[config.mk]
export PLATFORM = ihp-sg13g2
export DESIGN_NAME = tc_pl_bus_tx_sched
export DESIGN_NICKNAME = d
export VERILOG_FILES = /design/src/rtl/tc_pl_bus_tx_sched.sv
export SDC_FILE = /design/constraint.sdc
export NUM_CORES = 1
export LEC_CHECK = 0
export BUFFER_PORTS_ARGS = -buffer_cell sg13g2_buf_2
export CELL_PAD_IN_SITES_DETAIL_PLACEMENT = 1
export CELL_PAD_IN_SITES_GLOBAL_PLACEMENT = 1
export CORE_ASPECT_RATIO = 0.5
export CORE_MARGIN = 20
export CORE_UTILIZATION = 35
export DETAILED_ROUTE_END_ITERATION = 10
export PLACE_DENSITY_LB_ADDON = 0.1
export SETUP_SLACK_MARGIN = 0.5
export SLEW_MARGIN = 20
export SYNTH_ARGS = -nofsm -noshare
export SYNTH_HDL_FRONTEND = slang
export SYNTH_SLANG_ARGS = --single-unit
[constraint.sdc]
create_clock -name clk -period 1.9 [get_ports clk]
set_input_delay 0.19 -clock clk [delete_from_list [all_inputs] [get_ports clk]]
set_output_delay 0.19 -clock clk [all_outputs]
set_load 0.1 [all_outputs]
[src/rtl/tc_pl_bus_tx_sched.sv]
// Round-robin scheduler for a shared transmit bus: grants one requester, sequences
// the chip-select stage and then the data stage, with a per-phase timeout.
module tc_pl_bus_tx_sched #(
    parameter int REQ_NUM = 4,
    parameter int TMO_W   = 16
) (
    input  logic               clk,
    input  logic               rst,
    input  logic [REQ_NUM-1:0] req,
    output logic [REQ_NUM-1:0] gnt,
    output logic [REQ_NUM-1:0] done,
    output logic               err,
    output logic               busy,
    output logic               csn_en,
    input  logic               csn_cmpt,
    output logic               dat_en,
    input  logic               dat_cmpt,
    input  logic [TMO_W-1:0]   tmo_cfg
);

    localparam int IW = (REQ_NUM > 2) ? $clog2(REQ_NUM) : 1;

    typedef enum logic [1:0] {
        S_IDLE = 2'd0,
        S_CSN  = 2'd1,
        S_DAT  = 2'd2,
        S_DONE = 2'd3
    } state_t;

    state_t           state;
    logic [IW-1:0]    last;
    logic [IW-1:0]    win;
    logic [IW-1:0]    pick;
    logic [IW-1:0]    cand;
    logic             found;
    logic [TMO_W-1:0] cnt;
    logic [TMO_W-1:0] cnt_inc;
    logic             tmo_hit;

    // Search starts one past the previous winner and wraps.
    always_comb begin
        pick  = last;
        cand  = '0;
        found = 1'b0;
        for (int k = 1; k <= REQ_NUM; k++) begin
            cand = IW'((int'(last) + k) % REQ_NUM);
            if (!found && req[cand]) begin
                pick  = cand;
                found = 1'b1;
            end
        end
    end

    // Compare is live against tmo_cfg so a mid-phase change applies at once.
    assign tmo_hit = (tmo_cfg != '0) && (cnt == tmo_cfg - TMO_W'(1));
    assign cnt_inc = (cnt == '1) ? cnt : cnt + TMO_W'(1);

    always_ff @(posedge clk) begin
        if (!rst) begin
            state  <= S_IDLE;
            gnt    <= '0;
            done   <= '0;
            err    <= 1'b0;
            busy   <= 1'b0;
            csn_en <= 1'b0;
            dat_en <= 1'b0;
            cnt    <= '0;
            last   <= IW'(REQ_NUM - 1);
            win    <= IW'(REQ_NUM - 1);
        end else begin
            done <= '0;
            err  <= 1'b0;
            case (state)
                S_IDLE: begin
                    if (req != '0) begin
                        win    <= pick;
                        gnt    <= REQ_NUM'(1) << pick;
                        csn_en <= 1'b1;
                        busy   <= 1'b1;
                        cnt    <= '0;
                        state  <= S_CSN;
                    end
                end
                S_CSN: begin
                    if (csn_cmpt) begin
                        dat_en <= 1'b1;
                        cnt    <= '0;
                        state  <= S_DAT;
                    end else if (tmo_hit) begin
                        done   <= gnt;
                        err    <= 1'b1;
                        gnt    <= '0;
                        csn_en <= 1'b0;
                        dat_en <= 1'b0;
                        state  <= S_DONE;
                    end else begin
                        cnt <= cnt_inc;
                    end
                end
                S_DAT: begin
                    if (dat_cmpt || tmo_hit) begin
                        done   <= gnt;
                        err    <= !dat_cmpt;
                        gnt    <= '0;
                        csn_en <= 1'b0;
                        dat_en <= 1'b0;
                        state  <= S_DONE;
                    end else begin
                        cnt <= cnt_inc;
                    end
                end
                S_DONE: begin
                    last  <= win;
                    busy  <= 1'b0;
                    state <= S_IDLE;
                end
                default: begin
                    gnt    <= '0;
                    csn_en <= 1'b0;
                    dat_en <= 1'b0;
                    busy   <= 1'b1;
                    state  <= S_DONE;
                end
            endcase
        end
    end

endmodule

Word-level counts from Yosys, hierarchy flattened. Cells that the tools add are included.

Input port bits: 24. Bits in latches: 0. Register bits: 34. Output and inout port bits: 12. Memories kept: 0. ROM bits: 0. Bits in writable memories: 0. Word-level logic and storage cells: 101.

Div/mod/pow operators: 0. Bitwise logic cells: 0. Reduce and logical (&&, ||, !) cells: 21. Multiplexer cells: 47. Equality and inequality tests: 12. Shift operators: 1. Multiply operators: 0. Add/subtract/negate cells: 6. Magnitude comparators: 4.

Operator list (number): $mux W16 (5); $pmux W16 S3 (1); $mux W4 (7); $add A16 B1 Y16 const B (1); $eq A16 B16 Y1 (1); $eq A16 B16 Y1 const B (1); $mux W2 (8); $reduce_bool A16 Y1 (1); $sub A16 B1 Y16 const B (1); $mux W1 (15); $lt A2 B3 Y1 const B (4); $pmux W4 S3 (1); $ne A2 B2 Y1 const B (5); $bmux W1 S2 (4); $pmux W2 S4 (1); $pmux W4 S2 (1); $ne A3 B3 Y1 const B (2); $pmux W1 S2 (3); $reduce_and A3 Y1 (2); $reduce_and A5 Y1 (1); $add A2 B1 Y2 const B (2); $add A2 B2 Y2 const B (2); $eq A2 B2 Y1 const B (2); $logic_and A1 B1 Y1 (4); other kinds (11) (16).

Logic depth before layout (Yosys ltp). Gate-level depths: netlist (run 1).

Depth after elaboration: 16. Mapped depth: 12.

Least setup slack after synthesis (run 1). No wires, ideal clock.

Path type: input -> register. Start point: in tmo_cfg[1]. End point: reg cnt[9]. Stages: 12. Buffers on the path: 4. Setup time: 0.138 ns. Data arrival time: 1.641 ns. Path slack: 0.121 ns. Cells stage by stage: nor3_2 -> and4_1 -> buf_8 -> xnor2_1 -> nand3_1 -> a221oi_1 -> nand3_1 -> buf_4 -> and2_1 -> buf_4 -> buf_8 -> a221oi_1.

Word-level cells in the longest chain between the ends: 6. Elaborated cells on any way between the ends: 8. Those cells by class: add/sub (1); eq/ne (3); reduce/logical (4).

Ends and longest elaborated chain: start, declared (RTL line 18) `input logic [TMO_W-1:0] tmo_cfg`; $sub A16 B1 Y16 (RTL line 55) `assign tmo_hit = (tmo_cfg != '0) && (cnt == tmo_cfg - TMO_W'(1));`; $eq A16 B16 Y1 (RTL line 55); $logic_and A1 B1 Y1 * (RTL line 55); $logic_or A1 B1 Y1 (RTL line 101) `if (dat_cmpt || tmo_hit) begin`; $ne A2 B2 Y1 (no source line); $reduce_and A4 Y1 (no source line) *; end signal, assigned (RTL line 97) `cnt <= cnt_inc;`; end signal, assigned (RTL line 109) `cnt <= cnt_inc;`; end, declared (RTL line 36) `logic [TMO_W-1:0] cnt;`.

Mark *: on every way between the ends. The rest lies on a longest branch, timed or not. A chain may end at the register's enable or synchronous reset.

Final worst setup path (run 1).
Start point: in tmo_cfg[0]. End point: reg cnt[15].

The elaborated chain is that of the path after synthesis.

==> results of run 1 <==
[kinds of logic (layout without fill, tap and decap cells)]
logic type	count (synthesis)	count (layout)	share of synthesized area (%)
AND/OR/NAND/NOR	156	156	33.1
AO/OA/AOI/OAI	68	68	17.5
buffers and inverters	39	128	6.51
flip-flops	34	34	38.0
XOR/XNOR	9	9	2.98
multiplexers	4	4	1.66
other	1	34	0.166
[placed cells by master (no fill, tap or decap), drive strengths merged]
cell type,count
nor2b,10
a21oi,15
nor4,5
nor2,21
mux2,4
nand3b,3
or4,1
o21ai,20
inv,31
xor2,4
nand2b,7
and4,1
a21o,12
and3,7
nand2,30
dfrbpq,34
xnor2,5
nand3,26
tiehi,34
a221oi,19
a22oi,2
buf,97
nor3,12
nand4,17
and2,10
or3,1
or2,5
[cell type report]
type                    count  area (µm²)
clock inverters             6        32.7
fillers                   873        6170
tie cells                  34         247
repair buffers             88        1000
multi-input cells         237        2470
flip-flops and latches     34        1670
clock buffers               9         212
inverters                  25         138
[stage by stage]
stage                     TNS, ps  total power (W)  utilization [%]  std cells
after floorplan                 0          0.00119                -        344
after global placement       -455          0.00127             42.5        396
after detailed placement     -877          0.00127             42.5        396
after CTS                       0          0.00189             47.6        427
after global routing            0          0.00196             48.4        433
final                           0          0.00188             48.4        433
[path summary, 6_finish.rpt]
check,start,to,cells past startpoint
setup / recovery,tmo_cfg[0],cnt[15],13
hold / removal,csn_cmpt,dat_en,3
setup reg to reg,cnt[14],cnt[15],11
hold reg to reg,gnt[0],done[0],1
[flip-flops by register name (all words and copies together) (netlist names)]
register	count
cnt	16
err	1
win	2
state	2
done	4
gnt	4
last	2
dat_en	1
busy	1
csn_en	1
[power breakdown]
group,internal [W],switching (W)
registers,0.000994,0.0000144
logic,0.000116,0.000180
clock network,0.000357,0.000219
[critical path, cell delays in order]
cell,delay (ps)
buf_16,60
nor3_2,110
and4_2,230
buf_8,90
nand4_1,90
and3_1,140
a221oi_1,200
nand3_1,150
and2_2,150
buf_8,90
buf_8,70
buf_1,70
a21o_1,100
[timing repair]
item,CTS,global route
pin swaps,34,17
setup buffers,16,6
hold buffers,0,0
endpoints found under the setup margin,29,29
resized for setup,30,6
[layer usage]
layer / track usage [%] / vias to the layer above / routed length [µm]
Metal1: - / 1349 / -
Metal2: 16.0 / 1183 / 5980
Metal3: 10.3 / 42 / 4860
Metal4: 0 / 0 / 189
Metal5: 0 / - / 0
==> results.cfg, run 1 <==
[run_status]
status = finished, final reports clean

[routing]
routed_wl_um = 11000
ant_nets = 0
wl_per_cell_um = 25.5
drtPass1Iterations = 4
post_drt_via_cell_ratio = 5.94
vias = 2574
drcViolationCount = 0
drt-initial-drc-count = 120

[cts]
ctsLongestPathBuffers = 2
cts_tree = done
clk_latency_ps = 170
htreeDepth = 3
clk_pin_slew_worst_paths_ps = 30
clockRootBuffer = buf_8
cts_made_buffers = 9
cts.sinks = 34

[sta]
setup_slack_ps = 219
rsz0062_at_grt = true
hold_violations = 0
relSlewSlack_pct = 85.9
fmax_mhz = 595
timing.final.crit_share_pct = 88.5
tightest_slew_ps = 354
finalSetupViolations = 0
hold_slack_ps = 253
drv_fanout = 0
slew_viol_final = 0
fin_crit_ps = 1680
skew_ps = 4.35

[floorplanning]
std_cell_rows = 20
start_util_pct = 36.7
die_x_um = 198
die_height_um = 119
io_pins = 36
core-area_um2 = 11900
dieArea_um2 = 23600
taps = 0

[synth]
synth_top_area_share_pct = 38.0
synth_area_leader_cell = dfrbpq_1
post-synth-top-count-cell = dfrbpq_1
ys_types = 31
syn_inst = 311
synth_ff_type = dfrbpq_1
synth_common_cells = dfrbpq_1, nand2_1, nand3_1
netlist_area_um2 = 4380
syn_avg_cell_area_um2 = 14.1
ys_seq_area_share_pct = 38.0
yosys_warnings = 1
synth_area_leaders = dfrbpq_1, a221oi_1, nand3_1
synth-seq-cells = 34

[global_routing]
antenna_found_initial = 0
grt_max_degree = 9
grt-ovfl-total = 0
grt_pass1_vias = 2674
grt_use_total_pct = 6.40
grt_pass1_wl_um = 17200

[worst_setup_path]
cp-start-kind = input pin
worstPathArrival_ps = 1740
worstSetupPathType = in -> reg
worstPathMaxFanout = 8
crit_path_end_kind = register
cp.required_ps = 1960
r2r_setup_slack_ps = 240

[pwr]
ir_drop_mv = 4.02
p_per_area_nw_per_um2 = 326
leakagePower_nw = 374

[place]
dpl.hpwl_um = 8530
io_buffers = 35
detailedPlace.worstSlack_ps = -101
place.gp.congestion = 0.498
postPlaceCellArea_um2 = 5070

[finish]
diodes = 0
final_area_um2 = 5770
final_net_count = 453
drive_above_1_share_pct = 18.2
areaGrowthSynthToFinish_pct = 31.9

[hold_path]
hold_path_class = in -> reg

[flow_run]
maxCapViolations = 0
No activity file was read; power rests on OpenSTA's default activity.
==> run 2, diff against run 1 <==
Settings changed: CAP_MARGIN set to 5, RECOVER_POWER set to 100.
==> run 2 against run 1 <==
Against the previous run: worst hold slack got worse by 1.1 ps; combinational power shrank 1%; power shrank 0.24%; register-to-register slack lost 30 ps; highest routed layer unchanged; sequential power barely moved.
==> results.cfg, run 2 (same netlist as run 1, synthesis figures left out) <==
[sta]
finalSetupViolations = 0
slew_viol_final = 0
tns_ps = 0
setup_slack_ps = 184
fmax_mhz = 583
relSlewSlack_pct = 82.7
skew_ps = 4.32
timing.final.crit_share_pct = 90.3
tightest_slew_ps = 434
drv_fanout = 0
rsz0062_at_grt = true
hold_violations = 0
fin_crit_ps = 1720

[hold_path]
hold_end = dat_en
whs_path_depth = 3
worstHoldStart = csn_cmpt
hold_path_class = in -> reg

[cts]
clk_pin_slew_worst_paths_ps = 30
cts.sinks = 34
hold_buffers = 0
htreeDepth = 3
clockRootBuffer = buf_8
ctsLongestPathBuffers = 2
clk_latency_ps = 170
cts_tree = done
cts_made_buffers = 9

[finish]
areaGrowthSynthToFinish_pct = 31.0
final_common_cell = buf_1
largest_reg_flops = 16
fill_cells = 879
multi_input_area_um2 = 2460
final_area_um2 = 5740
drive_above_1_share_pct = 14.1
regMostFlops = cnt
reg.largest.list = cnt (16), done (4), gnt (4)
register_area_um2 = 1670
final_net_count = 453
mostFrequentLayoutCells = buf_1, tiehi, dfrbpq_1, inv_1, nand2_1
diodes = 0

[pwr]
intPower_w = 0.00146
switching_share_pct = 22.0
leakagePower_nw = 374
combPwrFrac_pct = 15.6
pwr-share-seq_pct = 53.7
ir_drop_mv = 3.89
p_switching_w = 0.000413
clock_power_share_pct = 30.7
p_per_area_nw_per_um2 = 327
power_w = 0.00188

[routing]
post_drt_via_cell_ratio = 5.96
routed_wl_um = 11000
vias = 2581
wl_per_cell_um = 25.4
drt-initial-drc-count = 132
drtPass1Iterations = 4
drcViolationCount = 0
ant_nets = 0

[worst_setup_path]
cp.required_ps = 1960
reg2reg_depth = 11
crit_path_end_kind = register
r2r_setup_slack_ps = 210
r2r_start = cnt[4]
worstPathArrival_ps = 1770
worstPathMaxFanout = 8
worstSetupPathType = in -> reg
cp-start-kind = input pin
timing.rr.end = cnt[15]

[floorplanning]
dieArea_um2 = 23600
die_height_um = 119
core-area_um2 = 11900
start_util_pct = 36.7
taps = 0
die_x_um = 198
std_cell_rows = 20
io_pins = 36

[place]
io_buffers = 35
place.gp.congestion = 0.498
dpl.hpwl_um = 8530
postPlaceCellArea_um2 = 5070
detailedPlace.worstSlack_ps = -101

[global_routing]
antenna_found_initial = 0
grt_use_total_pct = 6.40
grt_pass1_wl_um = 17200
grt_max_degree = 9
grt_pass1_vias = 2674
grt-ovfl-total = 0

[flow_run]
maxCapViolations = 0

[run_status]
status = finished, final reports clean
run 2: changes by cell type in the layout (fill, tap and decap cells not counted):
cell / change
and2_2: -1
and2_1: +1
buf_2: -15
nand2_1: +2
nand2_2: -2
buf_1: +15
run 2: what timing repair did:
action | in CTS | in global routing
setup endpoints to repair | 29 | 29
pin swaps | 34 | 17
setup buffers | 16 | 6
resized for setup | 30 | 6
run 2: critical path, cell delays in order:
cell,delay (ps)
buf_16,60
nor3_2,110
and4_2,230
buf_8,90
nand4_1,90
and3_1,140
a221oi_1,200
nand3_1,160
and2_1,160
buf_8,100
buf_8,70
buf_1,70
a21o_1,100
run 2: final cells by class:
type | instances | area share [%]
Clock buffer | 9 | 3.70
Clock inverter | 6 | 0.569
Inverter | 25 | 2.40
Multi-Input combinational cell | 237 | 42.9
Sequential cell | 34 | 29.1
Tie cell | 34 | 4.30
Timing Repair Buffer | 88 | 17.0
run 2: layer usage:
layer	vias up	wire length [µm]	part of all wire, %	global-route usage, %
Metal1	1350	-	-	-
Metal2	1184	5900	54	16.0
Metal3	47	4850	44	10.3
Metal4	0	260	2.4	0
Metal5	-	0	0	0
run 2: power groups by stage:
stage / clock network, W / registers [W] / logic (W)
after floorplan: 0 / 0.00105 / 0.000138
after global placement: 0 / 0.00102 / 0.000251
after detailed placement: 0 / 0.00102 / 0.000258
after CTS: 0.000594 / 0.00101 / 0.000286
after global routing: 0.000630 / 0.00101 / 0.000318
final: 0.000576 / 0.00101 / 0.000292
run 2: how the worst max path moves through the flow:
stage	startpoint	end	slack [ps]
floorplan	tmo_cfg[1]	cnt[9]	130
global placement	tmo_cfg[6]	cnt[12]	-60
detailed placement	tmo_cfg[7]	cnt[12]	-100
CTS	tmo_cfg[3]	cnt[12]	250
global route	tmo_cfg[0]	cnt[14]	40
finish	tmo_cfg[0]	cnt[15]	180
run 2: metrics by stage:
| step | hold slack [ps] | util [%] | instances |
|---|---|---|---|
| after global placement | 283 | 42.5 | 396 |
| after floorplan | 296 | - | 344 |
| final | 252 | 48.1 | 433 |
| after CTS | 237 | 47.6 | 427 |
| after global routing | 255 | 48.1 | 433 |
| after detailed placement | 280 | 42.5 | 396 |
==> run 3, diff against run 2 <==
Settings changed: REMOVE_ABC_BUFFERS set to 1.
==> run 3 against run 2 <==
Against the previous run: global-route usage is 0.43 points higher; final cell count rose by 5.5%; critical path depth did not move; sequential share of layout area down 0.67 points; combinational power hardly changed; non-clock buffer count increased by 24.
==> results.cfg, run 3 (same netlist as run 1, synthesis figures left out) <==
[sta]
hold_violations = 0
timing.final.crit_share_pct = 93.2
fmax_mhz = 565
fin_crit_ps = 1770
slew_viol_final = 0
tightest_slew_ps = 424
rsz0062_at_grt = true
drv_fanout = 0
setup_slack_ps = 130
hold_slack_ps = 251
skew_ps = 4.26
finalSetupViolations = 0
relSlewSlack_pct = 83.1

[worst_setup_path]
crit_path_cell_trace = buf_8 -> nor3_2 -> and4_2 -> buf_1 -> nand4_1 -> and3_1 -> a221oi_1 -> nand3_1 -> buf_1 -> buf_2 -> buf_8 -> nand3_1 -> a221oi_1
worstSetupPathType = in -> reg
crit_path_end_kind = register
worstPathMaxFanout = 6
cp.required_ps = 1930
r2r_setup_slack_ps = 150
worstPathArrival_ps = 1800
reg2reg_depth = 11
critPathMaxStageDelay_ps = 260
cp-start-kind = input pin
crit_slowest_cell = and4_2
timing.rr.end = cnt[4]
r2r_start = cnt[2]

[finish]
mostFrequentLayoutCells = buf_1, tiehi, inv_1, dfrbpq_1, nand2_1
reg.largest.list = cnt (16), done (4), gnt (4)
largest_reg_flops = 16
fill_cells = 868
final_net_count = 477
register_area_um2 = 1670
areaGrowthSynthToFinish_pct = 34.4
regMostFlops = cnt
multi_input_area_um2 = 2480
final_common_cell = buf_1
diodes = 0
drive_above_1_share_pct = 15.8

[hold_path]
whs_path_depth = 3
hold_end = dat_en
worstHoldStart = csn_cmpt
hold_path_class = in -> reg

[global_routing]
grt_pass1_vias = 2837
grt-ovfl-total = 0
grt_use_total_pct = 6.83
grt_pass1_wl_um = 18500
antenna_found_initial = 0
grt_max_degree = 9

[floorplanning]
taps = 0
dieArea_um2 = 23600
core-area_um2 = 11900
start_util_pct = 36.7
io_pins = 36
die_x_um = 198
std_cell_rows = 20
die_height_um = 119

[pwr]
leakagePower_nw = 364
p_per_area_nw_per_um2 = 320
ir_drop_mv = 4.60

[place]
dpl.hpwl_um = 8470
place.gp.congestion = 0.477
io_buffers = 35
detailedPlace.worstSlack_ps = -155

[routing]
routed_wl_um = 11800
drcViolationCount = 0
post_drt_via_cell_ratio = 5.92
drtPass1Iterations = 4
ant_nets = 0
wl_per_cell_um = 25.8
drt-initial-drc-count = 114
vias = 2704

[cts]
cts.sinks = 34
clk_pin_slew_worst_paths_ps = 30
ctsLongestPathBuffers = 2
clockRootBuffer = buf_8
cts_tree = done
hold_buffers = 0
clk_latency_ps = 170
cts_made_buffers = 9
htreeDepth = 3

[run_status]
status = finished, final reports clean

[flow_run]
maxCapViolations = 0
run 3: cell type report:
class | instances | share of cell area, %
multi-input cells | 237 | 42.1
flip-flops and latches | 34 | 28.5
repair buffers | 112 | 18.7
tie cells | 34 | 4.19
clock buffers | 9 | 3.61
inverters | 25 | 2.34
clock inverters | 6 | 0.555
run 3: per-stage QoR:
stage	area, µm²	power, W	util [%]	TNS, ps	cells
2_1_floorplan	4470	0.00118	-	-2840	330
3_3_place_gp	5100	0.00127	42.8	-1000	402
3_5_place_dp	5100	0.00128	42.8	-2500	402
4_1_cts	5790	0.00189	48.5	0	453
5_1_grt	5890	0.00195	49.3	0	457
6_report	5890	0.00188	49.3	0	457
run 3: routing by layer:
metal	GRT usage, %	part of all wire (%)	routed length (µm)
Metal2	17.2	54	6380
Metal4	0.136	2.3	273
Metal3	10.8	43	5110
Metal5	0	0	0
run 3: worst max-delay path by stage:
| stage | end | cells after the start | slack [ps] | from |
|---|---|---|---|---|
| finish | cnt[4] | 13 | 130 | tmo_cfg[6] |
| global route | cnt[14] | 12 | 30 | tmo_cfg[2] |
| CTS | cnt[5] | 11 | 240 | tmo_cfg[0] |
| detailed placement | cnt[5] | 11 | -150 | tmo_cfg[6] |
| global placement | cnt[5] | 12 | -120 | tmo_cfg[6] |
| floorplan | cnt[9] | 8 | -190 | tmo_cfg[1] |
run 3: critical path, delay by kind of cell:
family | cells | cell delay [ps]
buffers and inverters | 5 | 500
AOI/OAI and AO/OA | 2 | 300
and+or+nand+nor | 6 | 800
run 3: what timing repair did:
action | CTS | global route
pin swaps | 38 | 17
resized for setup | 30 | 13
gates cloned | 0 | 0
endpoints found under the setup margin | 29 | 29
setup buffers | 36 | 4
run 3: where the power goes:
part           switching, W  internal, W
Clock              0.000225     0.000357
Sequential        0.0000141     0.000994
Combinational      0.000184     0.000110
Total              0.000424      0.00146
